===== config.mk =====
export PLATFORM = asap7
export DESIGN_NAME = uart_frame_ctrl
export DESIGN_NICKNAME = d
export VERILOG_FILES = /design/src/rtl/uart_pkg.sv /design/src/rtl/uart_timeout_cnt.sv /design/src/rtl/uart_frame_ctrl.sv
export SDC_FILE = /design/constraint.sdc
export NUM_CORES = 1
export LEC_CHECK = 0
export BUFFER_PORTS_ARGS = -buffer_cell BUFx2_ASAP7_75t_R
export CAP_MARGIN = 20
export CORE_ASPECT_RATIO = 1.4
export CORE_UTILIZATION = 50
export CORNER = BC
export CTS_CLUSTER_SIZE = 8
export DETAILED_ROUTE_END_ITERATION = 10
export HOLD_SLACK_MARGIN = 8.0
export PLACE_DENSITY_LB_ADDON = 0.05
export SETUP_SLACK_MARGIN = 15.0
export SLEW_MARGIN = 5
export SYNTH_ARGS = -nofsm -noshare
export SYNTH_HDL_FRONTEND = slang
export SYNTH_SLANG_ARGS = --single-unit
export TNS_END_PERCENT = 30

===== constraint.sdc =====
# times in ps, capacitances in fF
create_clock -name i_sysclk -period 240 [get_ports i_sysclk]
set_input_delay 12 -clock i_sysclk [delete_from_list [all_inputs] [get_ports i_sysclk]]
set_output_delay 12 -clock i_sysclk [all_outputs]
set_load 3 [all_outputs]

===== src/rtl/uart_pkg.sv =====
// Shared types and sizes for the UART frame controller.
package uart_pkg;

    localparam int BUF_DEPTH = 8;
    localparam int ADDR_W    = 4;
    localparam int TMO_W     = 30;

    typedef enum logic [2:0] {
        ST_IDLE  = 3'd0,
        ST_ADDR  = 3'd1,
        ST_LEN   = 3'd2,
        ST_DATA  = 3'd3,
        ST_CHK   = 3'd4,
        ST_WRITE = 3'd5
    } state_t;

    // A frame may carry 1..BUF_DEPTH data bytes.
    function automatic logic len_valid(input logic [7:0] len);
        return (len != 8'd0) && (len <= 8'(BUF_DEPTH));
    endfunction

endpackage


===== src/rtl/uart_timeout_cnt.sv =====
// Inter-byte gap counter: counts while enabled, saturates at LIMIT, flags expiry.
module uart_timeout_cnt
    import uart_pkg::*;
#(
    parameter logic [TMO_W-1:0] LIMIT = '1
)(
    input  logic clk,
    input  logic rst,
    input  logic clear,
    input  logic enable,
    output logic expired
);

    logic [TMO_W-1:0] cnt_q;
    logic [TMO_W-1:0] cnt_d;

    // Next count: clear has priority, then count up until the limit.
    always_comb begin
        cnt_d = cnt_q;
        if (clear) begin
            cnt_d = '0;
        end else if (enable && (cnt_q != LIMIT)) begin
            cnt_d = cnt_q + 1'b1;
        end
    end

    // Count register with synchronous reset.
    always_ff @(posedge clk) begin
        if (rst) begin
            cnt_q <= '0;
        end else begin
            cnt_q <= cnt_d;
        end
    end

    assign expired = enable && (cnt_q == LIMIT);

endmodule


===== src/rtl/uart_frame_ctrl.sv =====
// Frame parser: HEAD, ADDR, LEN, DATA[LEN], CHK -> burst of register writes.
//
//  state    | meaning
//  ---------+-------------------------------------------------------------
//  ST_IDLE  | hunting for HEAD, other bytes dropped
//  ST_ADDR  | waiting for start address byte
//  ST_LEN   | waiting for length byte (1..8 accepted)
//  ST_DATA  | collecting data bytes into the buffer
//  ST_CHK   | waiting for checksum byte (sum of ADDR, LEN, DATA mod 256)
//  ST_WRITE | one register write per cycle, LEN cycles, rx bytes ignored
module uart_frame_ctrl
    import uart_pkg::*;
#(
    parameter int         CLOCK_FERQ    = 50_000_000,
    parameter int         BAUD          = 9600,
    parameter int         TIMEOUT_BYTES = 3,
    parameter logic [7:0] HEAD          = 8'h55
)(
    input  logic              i_sysclk,
    input  logic              i_sysrst,
    input  logic [7:0]        i_rx_data,
    input  logic              i_rx_done,
    output logic              o_wr_en,
    output logic [ADDR_W-1:0] o_wr_addr,
    output logic [7:0]        o_wr_data,
    output logic              o_frame_ok,
    output logic              o_frame_err,
    output logic              o_busy
);

    // Gap limit in clocks: TIMEOUT_BYTES 10-bit byte times, counted from 0.
    localparam longint TMO_CYCLES = (longint'(TIMEOUT_BYTES) * 64'sd10 * longint'(CLOCK_FERQ))
                                    / longint'(BAUD);
    localparam logic [TMO_W-1:0] TMO_LIMIT = TMO_W'(TMO_CYCLES - 64'sd1);

    state_t                        state_q, state_d;
    logic [ADDR_W-1:0]             start_q, start_d;
    logic [3:0]                    len_q, len_d;
    logic [3:0]                    idx_q, idx_d;
    logic [7:0]                    sum_q, sum_d;
    logic [BUF_DEPTH-1:0][7:0]     buf_q, buf_d;
    logic                          ok_q, ok_d;
    logic                          err_q, err_d;
    logic                          counting;
    logic                          tmo_expired;
    logic                          wr_active;

    assign counting = (state_q == ST_ADDR) || (state_q == ST_LEN) ||
                      (state_q == ST_DATA) || (state_q == ST_CHK);

    uart_timeout_cnt #(
        .LIMIT (TMO_LIMIT)
    ) u_timeout (
        .clk     (i_sysclk),
        .rst     (i_sysrst),
        .clear   (i_rx_done || !counting),
        .enable  (counting),
        .expired (tmo_expired)
    );

    // Next-state and datapath updates; a byte arriving on expiry wins.
    always_comb begin
        state_d = state_q;
        start_d = start_q;
        len_d   = len_q;
        idx_d   = idx_q;
        sum_d   = sum_q;
        buf_d   = buf_q;
        ok_d    = 1'b0;
        err_d   = 1'b0;

        case (state_q)
            ST_IDLE: begin
                if (i_rx_done && (i_rx_data == HEAD)) begin
                    sum_d   = '0;
                    idx_d   = '0;
                    state_d = ST_ADDR;
                end
            end
            ST_ADDR: begin
                if (i_rx_done) begin
                    start_d = i_rx_data[ADDR_W-1:0];
                    sum_d   = i_rx_data;
                    state_d = ST_LEN;
                end
            end
            ST_LEN: begin
                if (i_rx_done) begin
                    sum_d = sum_q + i_rx_data;
                    if (len_valid(i_rx_data)) begin
                        len_d   = i_rx_data[3:0];
                        idx_d   = '0;
                        state_d = ST_DATA;
                    end else begin
                        err_d   = 1'b1;
                        state_d = ST_IDLE;
                    end
                end
            end
            ST_DATA: begin
                if (i_rx_done) begin
                    buf_d[idx_q[2:0]] = i_rx_data;
                    sum_d = sum_q + i_rx_data;
                    if (idx_q == (len_q - 4'd1)) begin
                        idx_d   = '0;
                        state_d = ST_CHK;
                    end else begin
                        idx_d = idx_q + 4'd1;
                    end
                end
            end
            ST_CHK: begin
                if (i_rx_done) begin
                    idx_d = '0;
                    if (i_rx_data == sum_q) begin
                        state_d = ST_WRITE;
                    end else begin
                        err_d   = 1'b1;
                        state_d = ST_IDLE;
                    end
                end
            end
            ST_WRITE: begin
                if (idx_q == (len_q - 4'd1)) begin
                    idx_d   = '0;
                    ok_d    = 1'b1;
                    state_d = ST_IDLE;
                end else begin
                    idx_d = idx_q + 4'd1;
                end
            end
            default: begin
                state_d = ST_IDLE;
            end
        endcase

        if (tmo_expired && !i_rx_done) begin
            err_d   = 1'b1;
            state_d = ST_IDLE;
        end
    end

    // State and datapath registers; reset aborts any frame in flight.
    always_ff @(posedge i_sysclk) begin
        if (i_sysrst) begin
            state_q <= ST_IDLE;
            start_q <= '0;
            len_q   <= '0;
            idx_q   <= '0;
            sum_q   <= '0;
            buf_q   <= '0;
            ok_q    <= 1'b0;
            err_q   <= 1'b0;
        end else begin
            state_q <= state_d;
            start_q <= start_d;
            len_q   <= len_d;
            idx_q   <= idx_d;
            sum_q   <= sum_d;
            buf_q   <= buf_d;
            ok_q    <= ok_d;
            err_q   <= err_d;
        end
    end

    assign wr_active   = (state_q == ST_WRITE);
    assign o_wr_en     = wr_active;
    assign o_wr_addr   = wr_active ? (start_q + idx_q) : '0;
    assign o_wr_data   = wr_active ? buf_q[idx_q[2:0]] : '0;
    assign o_frame_ok  = ok_q;
    assign o_frame_err = err_q;
    assign o_busy      = (state_q != ST_IDLE);

endmodule


Yosys cells after proc, flatten, opt, wreduce, memory -nomap -nowiden:

Index checks and enable logic that the tools add are counted.

* equal/unequal tests: 19
* mux-type cells: 35
* add/subtract/negate cells: 5
* reduce and logical (&&, ||, !) cells: 27
* divide/modulo/power cells: 0
* shifts and indexed selects: 0
* multipliers: 0
* bitwise logic cells: 1
* order comparisons: 3

Operator list (count)
* $bwmux 64: 1
* $mux 8: 6
* $add 30x1->30 const B: 1
* $eq 30x18->1 const B: 1
* $ne 30x18->1 const B: 1
* $mux 4: 7
* $bmux 8 s3: 1
* $demux 8 s3: 1
* $mux 3: 8
* $pmux 8 s3: 1
* $pmux 4 s5: 1
* $pmux 3 s6: 1
* $ne 2x2->1 const B: 5
* $add 8x8->8: 1
* $eq 8x7->1 const B: 1
* $eq 8x8->1: 1
* $le 8x4->1 const B: 1
* $ne 2x1->1 const B: 4
* $reduce_bool 8->1: 1
* $reduce_or 2->1: 4
* $reduce_and 7->1: 1
* $eq 3x2->1 const B: 2
* $eq 3x3->1 const B: 2
* $logic_and 1x1->1: 6
* 20 further kinds: 31

* bits in latches: 0
* input bits: 11
* memories: 0
* flip-flop bits (word level): 119
* logic and storage cells: 106
* output and inout port bits: 16
* memory bits (writable): 0
* bits in read-only memories: 0

Logic depth before layout (Yosys ltp):

* depth after elaboration: 7
* depth in mapped cells: 10
* gate-level depth less buffers: 10

By module:

Synthesis repeated with hierarchy kept, for this count alone.

* cells, all modules: 765
* area total of the unflattened synthesis: 97.438 um2

By module, submodules not included
* uart_frame_ctrl: cells an instance 613, sequential area each 25.952 um2, instances 1, area an instance 76.399 um2
* uart_timeout_cnt: cells an instance 152, sequential area each 8.748 um2, instances 1, area an instance 21.039 um2

Worst setup path before layout:

Ideal clock, no wire load.

* path type: register -> register
* from: register u_timeout.cnt_q[3]
* to: register u_timeout.cnt_q[24]
* data arrival time: 256.6 ps
* buffers on the path: 0
* required time: 225.0 ps
* period minus slack after synthesis: 271.6 ps
* stages on the path, launching flop included: 9
* setup slack: -31.6 ps
* library setup time: 15.0 ps
* cells stage by stage: DFFHQNx1 > NOR2x1 > AND5x1 > AND4x2 > OR3x2 > OR5x2 > OR5x1 > XOR2x2 > AND2x2

* cells in the longest elaborated chain, start to end: 2
* elaborated cells between the ends (all ways): 3
* classes of those cells: add/sub (1); eq/ne (1); reduce/logical (1)

Ends and longest elaborated chain
* start, declared: line uart_timeout_cnt.sv:14 `logic [TMO_W-1:0] cnt_q;`
* start signal, assigned: line uart_timeout_cnt.sv:32 `cnt_q <= cnt_d;`
* branches (longest 2 deep; another with $add 30x1->30)

Parallel ways; which one is timed is not known.
A chain may end at the register's enable or synchronous reset.

Final worst setup path:

* from: register idx_q[1]
* to: output port o_wr_data[4]

* cells in the longest elaborated chain, start to end: 3

Ends and longest elaborated chain
* start, declared: line uart_frame_ctrl.sv:39 `logic [3:0] idx_q, idx_d;`
* start signal, assigned: line uart_frame_ctrl.sv:158 `idx_q <= idx_d;`
* $bmux 8 s3: line uart_frame_ctrl.sv:169 `assign o_wr_data = wr_active ? buf_q[idx_q[2:0]] : '0;`
* $mux 8 (implied by the code): line uart_frame_ctrl.sv:169
* $mux 8: line uart_frame_ctrl.sv:169
* end, declared: line uart_frame_ctrl.sv:25 `output logic [7:0] o_wr_data,`

Every way passes these cells. The select of a mux whose other input is x is not followed.

==> impl_table.tex <==
\begin{tabular}{lr}
\hline
Metric & Value \\
\hline
\multicolumn{2}{l}{\textbf{Layout}} \\
\quad Number of non-filler instances in the completed layout & between 900 and 1k \\
\quad Fill cells & a little under 1k \\
\quad Layout overhead on the synthesized area & 19.32\% \\
\quad Diodes inserted & 0 \\
\quad Proportion of layout cells with a drive suffix above 1 & between 40\% and 50\% \\
\quad Nets & between 800 and 900 \\
\quad Final instance area & 112.3 um\^{}2 \\
\multicolumn{2}{l}{\textbf{Yosys}} \\
\quad Yosys Warn Count & 1 \\
\quad Synthesized instance count & just over 700 \\
\quad Synth Cell Area & roughly 94 um\^{}2 \\
\quad Post-synthesis simple-gate area fraction & 26.06\% \\
\quad Number of library cell types mapped by synthesis & 42 \\
\quad Share of synthesized area occupied by flip-flops and latches & $\sim$37\% \\
\quad Compound-cell area share of the yosys netlist & about a quarter \\
\quad Share of synthesized cell area in full adder, half adder and majority cells & under 10\% \\
\quad Dominant combinational cell family by area after synthesis & simple AND/OR/NAND/NOR gates \\
\quad Seq cells post-synth & $\sim$120 \\
\quad Xor-xnor portion of the synthesized cell area & roughly 3.7\% \\
\quad Avg Cell Area, Syn & around 0.13 um\^{}2 \\
\quad Net count of the mapped netlist & approximately 730 \\
\multicolumn{2}{l}{\textbf{Route}} \\
\quad DR WL/cell & 2.229 um \\
\quad Vias & 7151 \\
\quad Count of unresolved DRC violations after routing & 0 \\
\quad Initial drt markers & between 150 and 200 \\
\quad Aggregate routed wire length & between 2000 and 2500 um \\
\quad Routed Antenna Nets & 0 \\
\quad Number of iterations in the first detailed-routing pass & 4 \\
\quad Detailed-route vias per instance & 7.465 \\
\multicolumn{2}{l}{\textbf{Global route}} \\
\quad Maximum number of pins on one net before global-route repair & 81 \\
\quad GRT Overall Usage & between 10\% and 20\% \\
\quad Most congested layer reported by global routing & M3 \\
\quad First-pass GRT wire length & around 3400 um \\
\quad M2 track demand over resource in global routing & a little over a fifth \\
\quad Residual overflow from global routing & 0 \\
\quad Number of global-route vias before repair & a little under 7k \\
\quad M3 routing resource usage after global routing & roughly a quarter \\
\quad Global routing M4 resource utilization & around 2.6\% \\
\multicolumn{2}{l}{\textbf{CTS}} \\
\quad CTS tree & built \\
\quad Worst-path clk slew & between 10 and 15 ps \\
\quad Buffer levels on the longest clock path & 2 \\
\quad Total CTS buffers & 17 \\
\quad Insertion delay of the later-clocked pin in the worst-skew pair & about 64 ps \\
\quad Clock sink count & roughly 120 \\
\quad H-tree levels & 4 \\
\quad CTS root buffer & BUFx4\_ASAP7\_75t\_R \\
\multicolumn{2}{l}{\textbf{Run}} \\
\quad Max cap viols & 0 \\
\multicolumn{2}{l}{\textbf{Floorplan}} \\
\quad Horiz. Die Dim & approximately 14 um \\
\quad Die area & between 200 and 250 um\^{}2 \\
\quad Io pins & 27 \\
\quad Placeable core region & $\sim$180 um\^{}2 \\
\quad Vertical extent of the die & 18.23 um \\
\quad Initial core utilization & between 50\% and 60\% \\
\quad Site Rows & a little under 60 \\
\multicolumn{2}{l}{\textbf{Outcome}} \\
\quad Failing checks & negative setup slack \\
\quad Status & finished, violations left \\
\multicolumn{2}{l}{\textbf{Placed design}} \\
\quad Routability cong. & 0.5337 \\
\quad Post-Place Setup Slack & -23.58 ps \\
\quad Total instance count after detailed placement & 890 \\
\quad DPL Wire Length & roughly 1400 um \\
\quad Placed Instance Area & 102.6 um\^{}2 \\
\quad Number of buffer cells added on primary ports & 26 \\
\multicolumn{2}{l}{\textbf{Hold path}} \\
\quad Class of the tightest hold or removal check & in2reg \\
\quad Hold path endpoint & buf\_q[9] \\
\quad Hold Path Depth & 4 \\
\quad Worst Min Path Start & i\_rx\_data[1] \\
\multicolumn{2}{l}{\textbf{Worst setup path}} \\
\quad Req. time, crit path & about 230 ps \\
\quad Worst reg2reg path depth & 11 \\
\quad Data arrival, critical path & $\sim$260 ps \\
\quad Classification of the worst setup path & reg2out \\
\quad FF-to-FF End & idx\_q[3] \\
\quad Slack of the worst reg-to-reg path & -4 ps \\
\quad Type of origin of the critical path & flop \\
\quad Crit Reg-Reg Startpoint & idx\_q[1] \\
\quad Critical Path Fanout Max & 8 \\
\quad Setup crit end kind & output pin \\
\multicolumn{2}{l}{\textbf{Timing}} \\
\quad Slew at the pin closest to its max-slew limit & $\sim$140 ps \\
\quad Final setup fails & 15 \\
\quad Normalized max-slew margin & 56.16\% \\
\quad Worst Clk Skew & 4.319 ps \\
\quad Unrepaired setup endpoints after global routing & true \\
\quad Tcrit/Tclk final & 114.5\% \\
\quad Time the final worst path needs with I/O delays and setup & 274.9 ps \\
\quad Final critical-path setup slack & -34.86 ps \\
\quad Achievable frequency & 3.638 GHz \\
\quad Final number of hold-violating endpoints & 0 \\
\quad Max-slew violation count & 0 \\
\multicolumn{2}{l}{\textbf{Power and ir drop}} \\
\quad Highest ir drop seen on vdd & slightly below 7 mV \\
\quad Total power divided by cell area & about 25000 nW/um\^{}2 \\
\quad Static Leak & 80.98 nW \\
\hline
\end{tabular}
[where the power goes]
part | internal, mW | leakage, nW | switching (mW)
registers | 0.831 | 19.8 | 0.0437
logic | 0.472 | 56.2 | 0.494
clock network | 0.546 | 4.99 | 0.365
[area by class of cell]
class | count | area (um^2) | share of cell area (%)
multi-input combinational | 499 | 53.74 | 47.86
sequential | 119 | 34.76 | 30.95
timing repair buffer | 143 | 12.52 | 11.15
clock buffer | 21 | 4.389 | 3.908
tap | 118 | 3.441 | 3.064
inverter | 47 | 2.216 | 1.974
clock inverter | 11 | 1.225 | 1.091
[registers in the layout, indices dropped and copies added (netlist names)]
name / count
sum_q: 8
start_q: 4
len_q: 4
o_frame_ok: 1
buf_q: 64
idx_q: 4
o_frame_err: 1
state_q: 3
u_timeout.cnt_q: 30
[through the flow]
step	hold WS, ps	utilization, %	TNS (ps)	total power [mW]
floorplan	26.80	-	-245.2	1.638
global placement	34.89	55.71	-131.1	1.808
detailed placement	35.25	55.71	-140.9	1.815
CTS	8.636	60.75	-321.1	2.741
global route	8.823	61.00	-416.1	2.818
finish	9.295	61.00	-312.5	2.753
[worst max-delay path by stage]
stage,from,end,slack (ps),cells past startpoint
after global placement,state_q[2],u_timeout.cnt_q[24],-23,8
after detailed placement,state_q[2],u_timeout.cnt_q[24],-24,8
after global routing,idx_q[1],o_wr_data[0],-41,8
after CTS,idx_q[1],o_wr_data[7],-35,8
after floorplan,u_timeout.cnt_q[21],u_timeout.cnt_q[28],-24,8
final,idx_q[1],o_wr_data[4],-35,8
[worst max-delay path, stage by stage, from the launching register on]
cell and delay, ps:
DFFHQNx2_ASAP7_75t_R 53, BUFx3_ASAP7_75t_R 25, AND2x2_ASAP7_75t_R 18, AO21x1_ASAP7_75t_R 16
OA22x2_ASAP7_75t_R 18, OA211x2_ASAP7_75t_R 24, OR3x1_ASAP7_75t_R 22, INVx1_ASAP7_75t_R 7
BUFx2_ASAP7_75t_R 16
[Yosys cell counts, drive strengths merged]
| master | number | area share (%) |
|---|---|---|
| NOR3 | 1 | 0.17 |
| AO222 | 2 | 0.37 |
| AOI211 | 8 | 1.5 |
| OR4 | 15 | 1.6 |
| OR2 | 14 | 1.3 |
| OA22 | 17 | 2.6 |
| AND4 | 10 | 1.1 |
| AND3 | 32 | 3.0 |
| OAI21 | 14 | 1.7 |
| DFFHQN | 119 | 37 |
| MAJ | 3 | 0.42 |
| AO31 | 1 | 0.25 |
| OR3 | 33 | 3.1 |
| OA21 | 10 | 1.1 |
| AO32 | 2 | 0.25 |
| NAND2 | 100 | 9.4 |
| AO221 | 2 | 0.31 |
| OR5 | 10 | 1.3 |
| OA31 | 2 | 0.46 |
| NAND3 | 2 | 0.34 |
| INV | 47 | 2.2 |
| OA211 | 98 | 12 |
| FA | 3 | 0.65 |
| AOI21 | 7 | 0.87 |
| AO21 | 36 | 3.3 |
| NOR2 | 9 | 0.84 |
| XNOR2 | 12 | 2.0 |
| XOR2 | 10 | 1.7 |
| OAI22 | 2 | 0.31 |
| AO22 | 1 | 0.14 |
| BUF | 57 | 4.6 |
| AND2 | 38 | 3.6 |
| AND5 | 3 | 0.37 |
[cells by family (layout without fill, tap and decap cells)]
family	count (synthesis)	in the layout
AND/OR/NAND/NOR	267	269
AO/OA/AOI/OAI	202	202
XOR/XNOR	22	22
buffers and inverters	104	222
flip-flops	119	119
adder cells (fa/ha/maj)	6	6
[routing by layer]
layer	share of wire, %	wire, um
M2	36	759
M3	56	1206
M4	6.1	131
M5	1.8	38
M6	0	0
M7	0	0
[placed cells by master, fill, tap and decap left out, drive strengths merged]
cell	count
AND2	38
AND3	32
AND4	10
AND5	3
AO21	36
AO22	1
AO221	2
AO222	2
AO31	1
AO32	2
AOI21	7
AOI211	8
BUF	164
CKINVDC	1
DFFHQN	119
FA	3
INV	57
MAJ	3
NAND2	100
NAND3	2
NOR2	9
NOR3	1
OA21	10
OA211	98
OA22	17
OA31	2
OAI21	14
OAI22	2
OR2	14
OR3	34
OR4	15
OR5	11
XNOR2	12
XOR2	10
[repair_timing]
| action | in CTS | in global routing |
|---|---|---|
| resized for setup | 37 | 4 |
| endpoints found under the setup margin | 43 | 46 |
| setup buffers | 7 | 3 |
| hold buffers | 22 | 0 |
| endpoints found under the hold margin | 89 | 0 |
| cloned | 3 | 1 |
| pin swaps | 40 | 45 |
(Power assumes the default switching activity.)
